File: config.mk
export PLATFORM = ihp-sg13g2
export DESIGN_NAME = phase_error_counter
export DESIGN_NICKNAME = d
export VERILOG_FILES = /design/src/rtl/phase_error_counter_pkg.sv /design/src/rtl/sat_updown_counter.sv /design/src/rtl/phase_error_counter.sv
export SDC_FILE = /design/constraint.sdc
export NUM_CORES = 1
export LEC_CHECK = 0
export BUFFER_PORTS_ARGS = -buffer_cell sg13g2_buf_2
export CORE_MARGIN = 35
export CORE_UTILIZATION = 50
export DETAILED_ROUTE_END_ITERATION = 8
export PLACE_DENSITY_LB_ADDON = 0.05
export SYNTH_ARGS = -nofsm -noshare
export SYNTH_HDL_FRONTEND = slang
export SYNTH_SLANG_ARGS = --single-unit
File: constraint.sdc
create_clock -name fpga_clk_i -period 2 [get_ports fpga_clk_i]
set_input_delay 0.1 -clock fpga_clk_i [delete_from_list [all_inputs] [get_ports fpga_clk_i]]
set_output_delay 0.1 -clock fpga_clk_i [all_outputs]
set_load 0.03 [all_outputs]
File: src/rtl/phase_error_counter_pkg.sv
// Encodings and helpers shared between the phase-detector state machine and
// the phase-error accumulator.
package phase_error_counter_pkg;

  typedef enum logic [1:0] {
    CI_DISABLE    = 2'b00,
    CI_COUNT_UP   = 2'b01,
    CI_COUNT_DOWN = 2'b10
  } count_instr_e;

  // One-hot save-and-clear handshake states
  typedef enum logic [1:0] {
    HS_IDLE = 2'b01,
    HS_ACK  = 2'b10
  } hs_state_e;

  // Largest magnitude the symmetric clamp allows for a given width
  function automatic int sat_max(input int width);
    return (1 << (width - 1)) - 1;
  endfunction

endpackage

File: src/rtl/sat_updown_counter.sv
// Signed up/down counter clamped to [-MAX, MAX]; clear has priority over counting.
module sat_updown_counter
  import phase_error_counter_pkg::*;
#(
  parameter int WIDTH = 16
) (
  input  logic                    clk_i,
  input  logic                    reset_i,
  input  logic                    clear_i,
  input  logic                    up_i,
  input  logic                    down_i,
  output logic signed [WIDTH-1:0] value_o,
  output logic                    at_limit_o
);

  localparam logic signed [WIDTH-1:0] MAX = WIDTH'(sat_max(WIDTH));
  localparam logic signed [WIDTH-1:0] MIN = -MAX;

  logic signed [WIDTH-1:0] value_q, value_d;

  always_comb begin
    value_d    = value_q;
    at_limit_o = (up_i && (value_q == MAX)) || (down_i && (value_q == MIN));
    if (clear_i) begin
      value_d = '0;
    end else if (up_i && (value_q != MAX)) begin
      value_d = value_q + WIDTH'(1);
    end else if (down_i && (value_q != MIN)) begin
      value_d = value_q - WIDTH'(1);
    end
  end

  always_ff @(posedge clk_i) begin
    if (reset_i) begin
      value_q <= '0;
    end else begin
      value_q <= value_d;
    end
  end

  assign value_o = value_q;

endmodule

File: src/rtl/phase_error_counter.sv
// Phase-error accumulator with save-and-clear handshake: captures the count for
// the loop filter, clears, acknowledges, and flags measurements that clamped.
module phase_error_counter
  import phase_error_counter_pkg::*;
#(
  parameter int WIDTH = 16
) (
  input  logic                    fpga_clk_i,
  input  logic                    reset_i,
  input  logic [1:0]              count_instr_i,
  input  logic                    save_and_clear_i,
  output logic                    counter_cleared_o,
  output logic signed [WIDTH-1:0] phase_error_o,
  output logic                    phase_error_valid_o,
  output logic                    saturated_o
);

  hs_state_e state_q, state_d;
  logic      capture;
  logic      up, down, at_limit;
  logic      sat_seen_q, sat_seen_d;
  logic signed [WIDTH-1:0] acc;
  logic signed [WIDTH-1:0] phase_error_q, phase_error_d;
  logic      valid_q, valid_d;
  logic      saturated_q, saturated_d;

  assign up   = (count_instr_i == CI_COUNT_UP);
  assign down = (count_instr_i == CI_COUNT_DOWN);

  sat_updown_counter #(.WIDTH(WIDTH)) u_counter (
    .clk_i      (fpga_clk_i),
    .reset_i    (reset_i),
    .clear_i    (capture),
    .up_i       (up),
    .down_i     (down),
    .value_o    (acc),
    .at_limit_o (at_limit)
  );

  // Only the IDLE->ACK transition captures, so a held request yields one capture
  always_comb begin
    state_d = state_q;
    capture = 1'b0;
    case (state_q)
      HS_IDLE: begin
        if (save_and_clear_i) begin
          capture = 1'b1;
          state_d = HS_ACK;
        end
      end
      HS_ACK: begin
        if (!save_and_clear_i) state_d = HS_IDLE;
      end
      default: state_d = HS_IDLE;
    endcase
  end

  always_comb begin
    phase_error_d = phase_error_q;
    saturated_d   = saturated_q;
    valid_d       = capture;
    sat_seen_d    = sat_seen_q | at_limit;
    if (capture) begin
      phase_error_d = acc;
      saturated_d   = sat_seen_q;
      sat_seen_d    = 1'b0;
    end
  end

  always_ff @(posedge fpga_clk_i) begin
    if (reset_i) begin
      state_q       <= HS_IDLE;
      sat_seen_q    <= 1'b0;
      phase_error_q <= '0;
      valid_q       <= 1'b0;
      saturated_q   <= 1'b0;
    end else begin
      state_q       <= state_d;
      sat_seen_q    <= sat_seen_d;
      phase_error_q <= phase_error_d;
      valid_q       <= valid_d;
      saturated_q   <= saturated_d;
    end
  end

  assign counter_cleared_o   = (state_q == HS_ACK);
  assign phase_error_o       = phase_error_q;
  assign phase_error_valid_o = valid_q;
  assign saturated_o         = saturated_q;

endmodule

Yosys cells after proc, flatten, opt, wreduce, memory -nomap -nowiden --
Cells that the tools add are included. W data, S select, Z words.
Operators by class: reductions and logical operators 8, mux-type cells 7, $add $sub $neg 2, equality and inequality tests 10, bitwise gates (word level) 1
Operator list (count):
- $eq A16 B16 Y1 const B | 2
- $mux W16 | 2
- $ne A16 B16 Y1 const B | 2
- $add A16 B2 Y16 const B | 1
- $sub A16 B2 Y16 const B | 1
- $eq A2 B1 Y1 const B | 2
- $eq A2 B2 Y1 const B | 2
- $logic_and A1 B1 Y1 | 4
- $mux W2 | 2
- $ne A2 B2 Y1 const B | 2
- $pmux W2 S2 | 1
- $mux W1 | 2
- $reduce_and A2 Y1 | 1
- $reduce_bool A2 Y1 | 1
- $reduce_or A2 Y1 | 1
- $logic_or A1 B1 Y1 | 1
- $or A1 B1 Y1 | 1
Word-level totals: input bits 5, logic and storage cells 34, register bits after elaboration 37, output and inout port bits 19

Longest topological paths before layout --
Gate-level depths: netlist of the first run.
depth in word-level cells 4, depth in mapped cells 7, depth with buffers taken out 5

Modules after synthesis --
From an unflattened synthesis of the first run, not the netlist that was laid out.
Unflattened totals: cells, all modules 260, area, all modules 4267.3 sq um
By module, submodules not included:
- sat_updown_counter | instances 1, sequential area each 783.8 sq um, area an instance 2413.0 sq um, cells an instance 167
- phase_error_counter | instances 1, sequential area each 1028.8 sq um, area an instance 1854.3 sq um, cells an instance 93

Worst setup path before layout of the first run --
No wires, ideal clock.
path type flip-flop to flip-flop, start register u_counter.value_q[8] (netlist: u_counter.value_o[8]), end register u_counter.value_q[12] (netlist: u_counter.value_o[12]), buffers on the path 2, path slack 0.717 ns, cell stages (with the launch flop) 8, arrival 1.165 ns, library setup time 0.118 ns, clock period less this slack 1.283 ns, required time 1.882 ns, cell sequence dfrbpq_1 > buf_8 > and3_1 > buf_8 > nand3_1 > o21ai_1 > a22oi_1 > mux2_1
Between the ends: cells in the longest elaborated chain, start to end 3, elaborated cells on any way between the ends 9, those cells by class add/sub (2); eq/ne (2); mux (2); reduce/logical (3)
RTL lines:
- start: declaration | line sat_updown_counter.sv:19 | logic signed [WIDTH-1:0] value_q, value_d;
- start signal: assignment | line sat_updown_counter.sv:37 | value_q <= value_d;
- $sub A16 B2 Y16 (tied with other cells) | line sat_updown_counter.sv:29 | value_d = value_q - WIDTH'(1);
- $mux W16 (tied with other cells) | line sat_updown_counter.sv:28 | end else if (down_i && (value_q != MIN)) begin
- $mux W16 / $reduce_bool A2 Y1 (equally long branches)
Parallel ways exist; a longest one is shown, timed or not. The select of a mux whose other input is x is not followed. A chain may end at the register's enable or synchronous reset.

Final worst setup path of the first run --
start register u_counter.value_q[0] (netlist: u_counter.value_o[0]), end register u_counter.value_q[12] (netlist: u_counter.value_o[12])
Same word-level chain as after synthesis.

==> out/results.tsv, run 1 <==
metric	value	unit
outcome	finished clean	
register_area	1810	sq um
grt_pass1_wl	10.8	mm
drt-vias-per-instance	5.92	
nets	299	
vdd_drop_max	3680	uV
p_leak	171	nW
post-dp-hpwl	5.54	mm
final.setup.tns	0	ps
gr-total-overflow	0	
antenna_found_initial	0	
powerDensity	372	nW/um^2
fin_skew	3.15	ps
synth_cell_types	30	
cts_resized	0	
slew_viol_final	0	
numCtsBuffers	9	
max_freq	634	MHz
synth_area_leaders	dfrbpq_1 (50%), a22oi_1 (6.3%), inv_1 (3.9%), a21oi_1 (3.7%), nor2_1 (3.4%)	
drv_fanout	0	
ctsHoldBuffers	0	
drtIter0Drc	73	
finalHoldViolCount	0	
worst_slew_pin_slew	378	ps
cts_max_level	3	
switching_share	18.4	%
start_util	53.9	%
cts_tree	built	
core-area	6740	sq um
synth_seq_area_share	49.9	%
p_switching	0.288	mW
synth_area_leader_cell	dfrbpq_1	
grt_pass1_vias	1809	
numClockSinks	37	
die_w	155	um
holdCritPathClass	in2reg	
ys_warn_count	1	
synth-xor-area-share	0.399	%
synthFlopType	dfrbpq_1	
clockBufferDepth	2	
ant_nets	0	
critPathCaptureType	flip-flop	
remaining_drc_errors	0	
n_antenna_cell	0	
setup_viol	0	
p_int	1.27	mW
cts_setup_buffers	0	
critical_path_class	reg2reg	
ys_ff_latch	37	
die_h	155	um
syn_area	3630	sq um
firstDrtPassIters	4	
synth.area.mux_share	3.00	%
totalWireLength	6.90	mm
worst_setup_path_start_kind	flip-flop	
synth_top_area_share	49.9	%
synthCells	226	
routedWlPerCell	23.4	um
slew_headroom	84.9	%
avgSynthCellArea	16.1	sq um
clkLatencyLatePin	230	ps
io_buffers	23	
most-common-layout-cells	dfrbpq_1 (37), tiehi (37), inv_1 (29), buf_2 (23), a22oi_1 (21)	
clock_power_share	21.4	%
area_growth	15.5	%
timing.final.crit_share	78.9	%
combPwrFrac	10.5	%
cp.arrival	1690	ps
tapCellCount	0	
ios	24	
drive_gt1_share	11.5	%
n_fill_cell	381	
synth_compound_area_share	13.6	%
grt_util_all_layers	3.98	%
die_area	24100	sq um
fp-row-count	21	
grt_start_max_net_pins	9	
clockRootBuffer	buf_4	
gp_congestion	0.482	
pwr-share-seq	68.1	%
finalNonFillerCells	295	
cap_viol_max_count	0	
place_inst	283	
rsz0062_at_grt	no	
period_needed	1580	ps
synth_comb_area_leader	simple AND/OR/NAND/NOR gates	
crit_fanout	8	
synth-simple-area-share	25.7	%
vias	1746	
multi_input_area	1550	sq um
path_clk_slew	40	ps
required	2110	ps
[final cells by class]
type                       instances  area share, %
tie                               37           6.40
multi-input combinational        151           37.0
inverter                          26           3.37
clock buffer                       9           3.11
sequential                        37           43.2
clock inverter                     3          0.389
timing repair buffer              32           6.53
[worst paths after layout]
| path | start | end | slack [ps] | cells after the start |
|---|---|---|---|---|
| worst min register to register | sat_seen_q$_SDFF_PP0_ | saturated_o$_SDFFE_PP0P_ | 320 | 2 |
| worst max-delay path | u_counter.value_o[0]$_SDFFE_PP0P_ | u_counter.value_o[12]$_SDFFE_PP0P_ | 420 | 5 |
| worst min-delay path | reset_i | state_q[1]$_SDFFE_PP0P_ | 90 | 3 |
| worst max register to register | u_counter.value_o[0]$_SDFFE_PP0P_ | u_counter.value_o[12]$_SDFFE_PP0P_ | 420 | 5 |
[cell families after synthesis]
group | after synthesis
compound gates | 48
simple gates | 96
buf+inv | 37
other cells | 1
mux | 6
xor+xnor | 1
flops | 37
[synthesized netlist by cell type, types with 2 or more instances]
cell / count
nand2_1: 10
inv_1: 26
and3_1: 8
nand2b_1: 2
a221oi_1: 2
buf_1: 8
mux2_1: 6
nor2_1: 17
nor2b_1: 5
and2_1: 10
and4_1: 2
nand4_1: 7
nor4_1: 6
or3_1: 3
nand3_1: 9
a21oi_1: 15
buf_8: 2
or4_1: 2
dfrbpq_1: 37
a21o_1: 3
nor3_1: 10
a22oi_1: 21
nand3b_1: 2
o21ai_1: 7
[through the flow]
stage / setup slack [ps] / hold slack [ps] / utilization (%) / total power [mW] / cell area, sq um
6_report: 423 / 86.3 / 62.2 / 1.56 / 4200
5_1_grt: 318 / 78.7 / 62.2 / 1.62 / 4200
4_1_cts: 427 / 82.4 / 62.2 / 1.57 / 4200
3_5_place_dp: 451 / 309 / 60.0 / 1.24 / 4050
3_3_place_gp: 542 / 303 / 60.0 / 1.24 / 4050
2_1_floorplan: 717 / 230 / - / 1.20 / 3900
[per-layer routing]
metal,wire [um],vias to the layer above,GRT usage (%)
Metal1,-,929,-
Metal2,3580,781,9.69
Metal3,3150,36,6.55
Metal4,170,0,0
Metal5,0,-,0
[state kept, by name, indices dropped and copies added (netlist names)]
signal	cells
phase_error_valid_o	1
saturated_o	1
state_q	2
u_counter.value_o	16
phase_error_o	16
sat_seen_q	1
[power by group through the flow]
stage	logic (mW)	clock network, mW	registers [mW]
after CTS	0.163	0.346	1.06
after floorplan	0.122	0	1.08
final	0.164	0.334	1.06
after global routing	0.183	0.371	1.07
after global placement	0.164	0	1.08
after detailed placement	0.163	0	1.08
[worst max-delay path, stage by stage, from the launching register on]
cell and delay [ps]:
dfrbpq_1 260, nand3_1 310, nor4_2 390, nand4_1 200, a22oi_1 120, mux2_1 180
No activity file was read; power rests on OpenSTA's default activity.
==> run 2: changes to the inputs <==
Clock period 2 ns to 1.4 ns, I/O delays scaled along.
==> run 2 against run 1 <==
Net effect:
- utilization is 1.9 points higher
- first-iteration DRC count is 73% higher
- via count is 3.5% higher
- worst hold slack worse by 20 ps
- cell count is 5.4% higher
- combinational power is 56% higher
- critical path type unchanged
- clock-buffer cell count stayed put
- register-to-register slack worse by 330 ps
- non-clock buffer count is 16 higher
==> out/results.tsv, run 2 (same netlist as run 1, synthesis figures left out) <==
metric	value	unit	change
start_util	53.9	%	unchanged
crit_fanout	6		-2
p_leak	165	nW	-3.8%
timing.final.crit_share	93.1	%	+14 points
outcome	finished clean		
cp.arrival	1400	ps	-290 ps
ant_nets	0		unchanged
numClockSinks	37		unchanged
worst_setup_path_start_kind	flip-flop		
most-common-layout-cells	dfrbpq_1 (37), tiehi (37), inv_1 (29), buf_2 (26)		
antenna_found_initial	0		unchanged
critPathCaptureType	flip-flop		
core-area	6740	sq um	unchanged
multi_input_area	1550	sq um	unchanged
n_antenna_cell	0		unchanged
clockBufferDepth	2		unchanged
fp-row-count	21		unchanged
max_freq	767	MHz	+21%
metal2_length	3.54	mm	-1.2%
rsz0062_at_grt	no		
tapCellCount	0		unchanged
critical_path_class	reg2reg		
die_h	155	um	unchanged
post-dp-hpwl	5.62	mm	+1.5%
register_area	1810	sq um	unchanged
drv_fanout	0		unchanged
drtIter0Drc	126		+73%
ctsHoldBuffers	0		unchanged
powerDensity	520	nW/um^2	+40%
cap_viol_max_count	0		unchanged
grt_pass1_wl	11.1	mm	+1.9%
clkLatencyLatePin	220	ps	about the same
die_w	155	um	unchanged
drive_gt1_share	12.2	%	+0.69 points
holdCritPathClass	in2reg		
routedWlPerCell	22.5	um	-3.9%
io_buffers	23		unchanged
metal4WireLength	153	um	-10%
remaining_drc_errors	0		unchanged
metal3_length	3.29	mm	+4.7%
place_inst	298		+5.3%
die_area	24100	sq um	unchanged
fin_skew	4.29	ps	+1.15 ps
nets	315		+5.4%
grt_start_max_net_pins	9		unchanged
grt_pass1_vias	1867		+3.2%
cts_tree	built		
final.setup.tns	0	ps	unchanged
cts_max_level	3		unchanged
cpPeakStageDelay	230	ps	-160 ps
ios	24		unchanged
area_growth	19.0	%	
totalWireLength	6.98	mm	+1.3%
worst_slew_pin_slew	331	ps	-47.3 ps
slew_headroom	86.8	%	+1.9 points
finalNonFillerCells	311		+5.4%
vias	1807		+3.5%
grt_util_all_layers	4.00	%	+0.016 points
drt-vias-per-instance	5.81		-1.8%
vdd_drop_max	4670	uV	+27%
n_fill_cell	374		-1.8%
path_clk_slew	40	ps	about the same
period_needed	1300	ps	-274 ps
required	1490	ps	-620 ps
numCtsBuffers	9		unchanged
slew_viol_final	0		unchanged
cp_cell_sequence	nand3_1, nor4_2, buf_2, nand4_1, and3_1, nor3_1		
gr-total-overflow	0		unchanged
finalHoldViolCount	0		unchanged
slowest_stage	dfrbpq_1		
firstDrtPassIters	4		unchanged
setup_viol	0		unchanged
gp_congestion	0.484		+0.48%
clockRootBuffer	buf_4		
==> run 2: cell count changes in the layout (fill, tap and decap cells not counted) <==
cell	previous run	this run
buf_1	9	21
buf_2	23	26
buf_4	9	10
==> run 2: layer usage <==
| layer | global-route usage [%] | vias to the layer above | part of all wire, % |
|---|---|---|---|
| Metal3 | 6.98 | 25 | 47 |
| Metal1 | - | 962 | - |
| Metal5 | 0 | - | 0 |
| Metal4 | 0 | 0 | 2.2 |
| Metal2 | 9.21 | 820 | 51 |
==> run 2: layout make-up <==
cell class	instances	share of cell area, %
inverter	26	3.27
sequential	37	41.9
clock buffer	9	3.02
multi-input combinational	151	35.9
clock inverter	3	0.378
tie	37	6.21
timing repair buffer	48	9.31
==> run 2: per-stage QoR <==
stage | total power [mW] | setup WS (ps) | area [sq um] | util [%] | hold slack [ps]
global placement | 1.78 | 118 | 4170 | 61.8 | 291
finish | 2.25 | 96.7 | 4330 | 64.1 | 66.5
CTS | 2.26 | 105 | 4320 | 64.0 | 62.4
detailed placement | 1.78 | 121 | 4170 | 61.8 | 296
global route | 2.32 | 17.6 | 4330 | 64.1 | 56.4
floorplan | 1.71 | 117 | 3900 | - | 200
==> run 2: where the power goes <==
group	total [mW]	internal, mW	switching (mW)
combinational	0.256	0.103	0.153
sequential	1.52	1.49	0.0298
clock	0.476	0.242	0.235
==> run 2: path summary, 6_finish.rpt <==
check / start / end / slack [ps] / cells after the start
worst max register to register: u_counter.value_o[2]$_SDFFE_PP0P_ / u_counter.value_o[10]$_SDFFE_PP0P_ / 100 / 6
worst min-delay path: reset_i / state_q[1]$_SDFFE_PP0P_ / 70 / 3
worst max-delay path: u_counter.value_o[2]$_SDFFE_PP0P_ / u_counter.value_o[10]$_SDFFE_PP0P_ / 100 / 6
worst min register to register: sat_seen_q$_SDFF_PP0_ / saturated_o$_SDFFE_PP0P_ / 320 / 2
==> run 2: timing repair <==
action,4_1_cts,5_1_grt
resized for setup,0,1
setup buffers,0,1
endpoints found under the setup margin,0,2
==> run 2: worst max-delay path: cells and delay by family, from the launching register on <==
kind / cells / cell delay [ps]
buf+inv: 1 / 160
flops: 1 / 230
simple gates: 5 / 780
==> run 3: changes to the inputs <==
Settings changed: CORE_UTILIZATION 50 to 40.
==> run 3 against run 2 <==
Net effect:
- cell area rose by 0.13%
- clock skew is 1.3 ps higher
- worst hold slack worse by 15 ps
- fmax increased by 1.7%
- clock-buffer cell count stayed put
- via count down 2.7%
- non-clock buffer count grew 1
- critical path depth stayed put
- global-route usage is 0.14 points lower
- first-iteration DRC count increased by 1.6%
- combinational power fell by 2%
- sequential power is essentially flat
- critical endpoint is now u_counter.value_o[13]$_SDFFE_PP0P_
- largest cell class unchanged
- largest power group unchanged
==> out/results.tsv, run 3 (same netlist as run 1, synthesis figures left out) <==
metric	value	unit	change
tapCellCount	0		unchanged
routedWlPerCell	23.4	um	+4.2%
area_growth	19.2	%	
r2r-start	u_counter.value_o[4]$_SDFFE_PP0P_		
worst_slew_pin_slew	243	ps	-87.4 ps
remaining_drc_errors	0		unchanged
firstDrtPassIters	4		unchanged
cap_viol_max_count	0		unchanged
cpLargestDelayFamily	simple AND/OR/NAND/NOR gates		
post-dp-hpwl	5.70	mm	+1.4%
r2r_setup_slack	120	ps	+20 ps
powerDensity	523	nW/um^2	+0.68%
cpPeakStageDelay	250	ps	+20 ps
clockBufferDepth	2		unchanged
start_util	42.2	%	-12 points
stdcell_area	4330	sq um	+0.13%
cp-startpoint	u_counter.value_o[4]$_SDFFE_PP0P_		
top_usage_layer	Metal2		
crit_end	u_counter.value_o[13]$_SDFFE_PP0P_		
gp_congestion	0.486		+0.37%
metal2_length	3.84	mm	+8.5%
die_h	165	um	+6.5%
timing.final.crit_share	91.5	%	-1.6 points
io_buffers	23		unchanged
metal3_length	3.42	mm	+3.9%
rr_endpoint	u_counter.value_o[13]$_SDFFE_PP0P_		
drv_fanout	0		unchanged
grt_pass1_wl	11.5	mm	+3.8%
p_leak	276	nW	+67%
setup_viol	0		unchanged
numCtsBuffers	9		unchanged
p_total	2.27	mW	+0.80%
slew_viol_final	0		unchanged
grt_util_all_layers	3.85	%	-0.14 points
cp_num_cells	6		unchanged
required	1500	ps	about the same
die_area	27300	sq um	+13%
whs	51.1	ps	-15.4 ps
metal4WireLength	42	um	-73%
cts_max_level	3		unchanged
path_clk_slew	40	ps	about the same
drive_gt1_share	11.9	%	-0.36 points
cts_tree	built		
max_freq	781	MHz	+1.7%
gr-total-overflow	0		unchanged
n_antenna_cell	0		unchanged
cp_cell_sequence	nand3_1, nor4_2, buf_1, nand4_1, a21o_1, a21oi_1		
slowest_stage	dfrbpq_1		
numClockSinks	37		unchanged
grtUsagemetal4	0	%	unchanged
most-common-layout-cells	dfrbpq_1 (37), tiehi (37), inv_1 (29), buf_2 (25), buf_1 (23)		
finish.utilization	50.2	%	-14 points
fp-row-count	24		+14%
holdCritPathClass	in2reg		
ios	24		unchanged
gr-usage-metal2	9.07	%	-0.14 points
outcome	finished clean		
finalHoldViolCount	0		unchanged
nets	316		+0.32%
grtUsagemetal3	6.59	%	-0.40 points
core-area	8620	sq um	+28%
ff2ff_path_depth	6		unchanged
dpl_cell_area	4170	sq um	about the same
antenna_found_initial	0		unchanged
grt_pass1_vias	1851		-0.86%
final.setup.tns	0	ps	unchanged
drtIter0Drc	128		+1.6%
totalWireLength	7.30	mm	+4.5%
clockRootBuffer	buf_4		
vdd_drop_max	8010	uV	+71%
drt-vias-per-instance	5.63		-3.0%
die_w	165	um	+6.5%
critPathCaptureType	flip-flop		
fin_skew	5.59	ps	+1.30 ps
critical_path_class	reg2reg		
crit_fanout	7		+1
clkLatencyLatePin	230	ps	about the same
period_needed	1280	ps	-22.3 ps
worst_setup_path_start_kind	flip-flop		
slew_headroom	90.3	%	+3.5 points
rsz0062_at_grt	no		
cp.arrival	1380	ps	-20 ps
grt_start_max_net_pins	9		unchanged
vias	1758		-2.7%
ant_nets	0		unchanged
path_buf_inv	1		unchanged
[run 3: routing by layer]
layer | up-vias | part of all wire [%]
Metal1 | 962 | -
Metal2 | 784 | 53
Metal3 | 12 | 47
Metal4 | 0 | 0.58
Metal5 | - | 0
[run 3: through the flow]
stage,cells,setup WS (ps)
2_1_floorplan,262,117
3_3_place_gp,298,106
3_5_place_dp,298,82.1
4_1_cts,310,60.4
5_1_grt,312,21.2
6_report,312,119
[run 3: what timing repair did]
action | 4_1_cts | 5_1_grt
setup buffers | 0 | 2
resized for setup | 0 | 1
hold buffers | 0 | 0
setup endpoints to repair | 0 | 5
[run 3: where the power goes]
group          internal, mW  switching [mW]
Combinational         0.103           0.148
Sequential             1.48          0.0338
Clock                 0.242           0.254
[run 3: layout make-up]
type,instances,area [sq um]
Sequential cell,37,1810
Tie cell,37,269
Inverter,26,142
Clock buffer,9,131
Multi-Input combinational cell,151,1550
Fill cell,549,4290
Clock inverter,3,16.3
Timing Repair Buffer,49,408
[run 3: worst min-delay path by stage]
stage	from	to	depth (start not counted)
global route	reset_i	state_q[1]$_SDFFE_PP0P_	3
detailed placement	reset_i	state_q[1]$_SDFFE_PP0P_	3
floorplan	reset_i	state_q[1]$_SDFFE_PP0P_	2
finish	reset_i	state_q[1]$_SDFFE_PP0P_	3
CTS	reset_i	state_q[1]$_SDFFE_PP0P_	3
global placement	reset_i	state_q[1]$_SDFFE_PP0P_	3
[run 3: worst reg2reg max path, delay by kind of cell (launching register included)]
kind                   cells  stage delay (ps)
AND/OR/NAND/NOR            3              500
AO/OA/AOI/OAI              2              210
flip-flops                 1              250
buffers and inverters      1              190
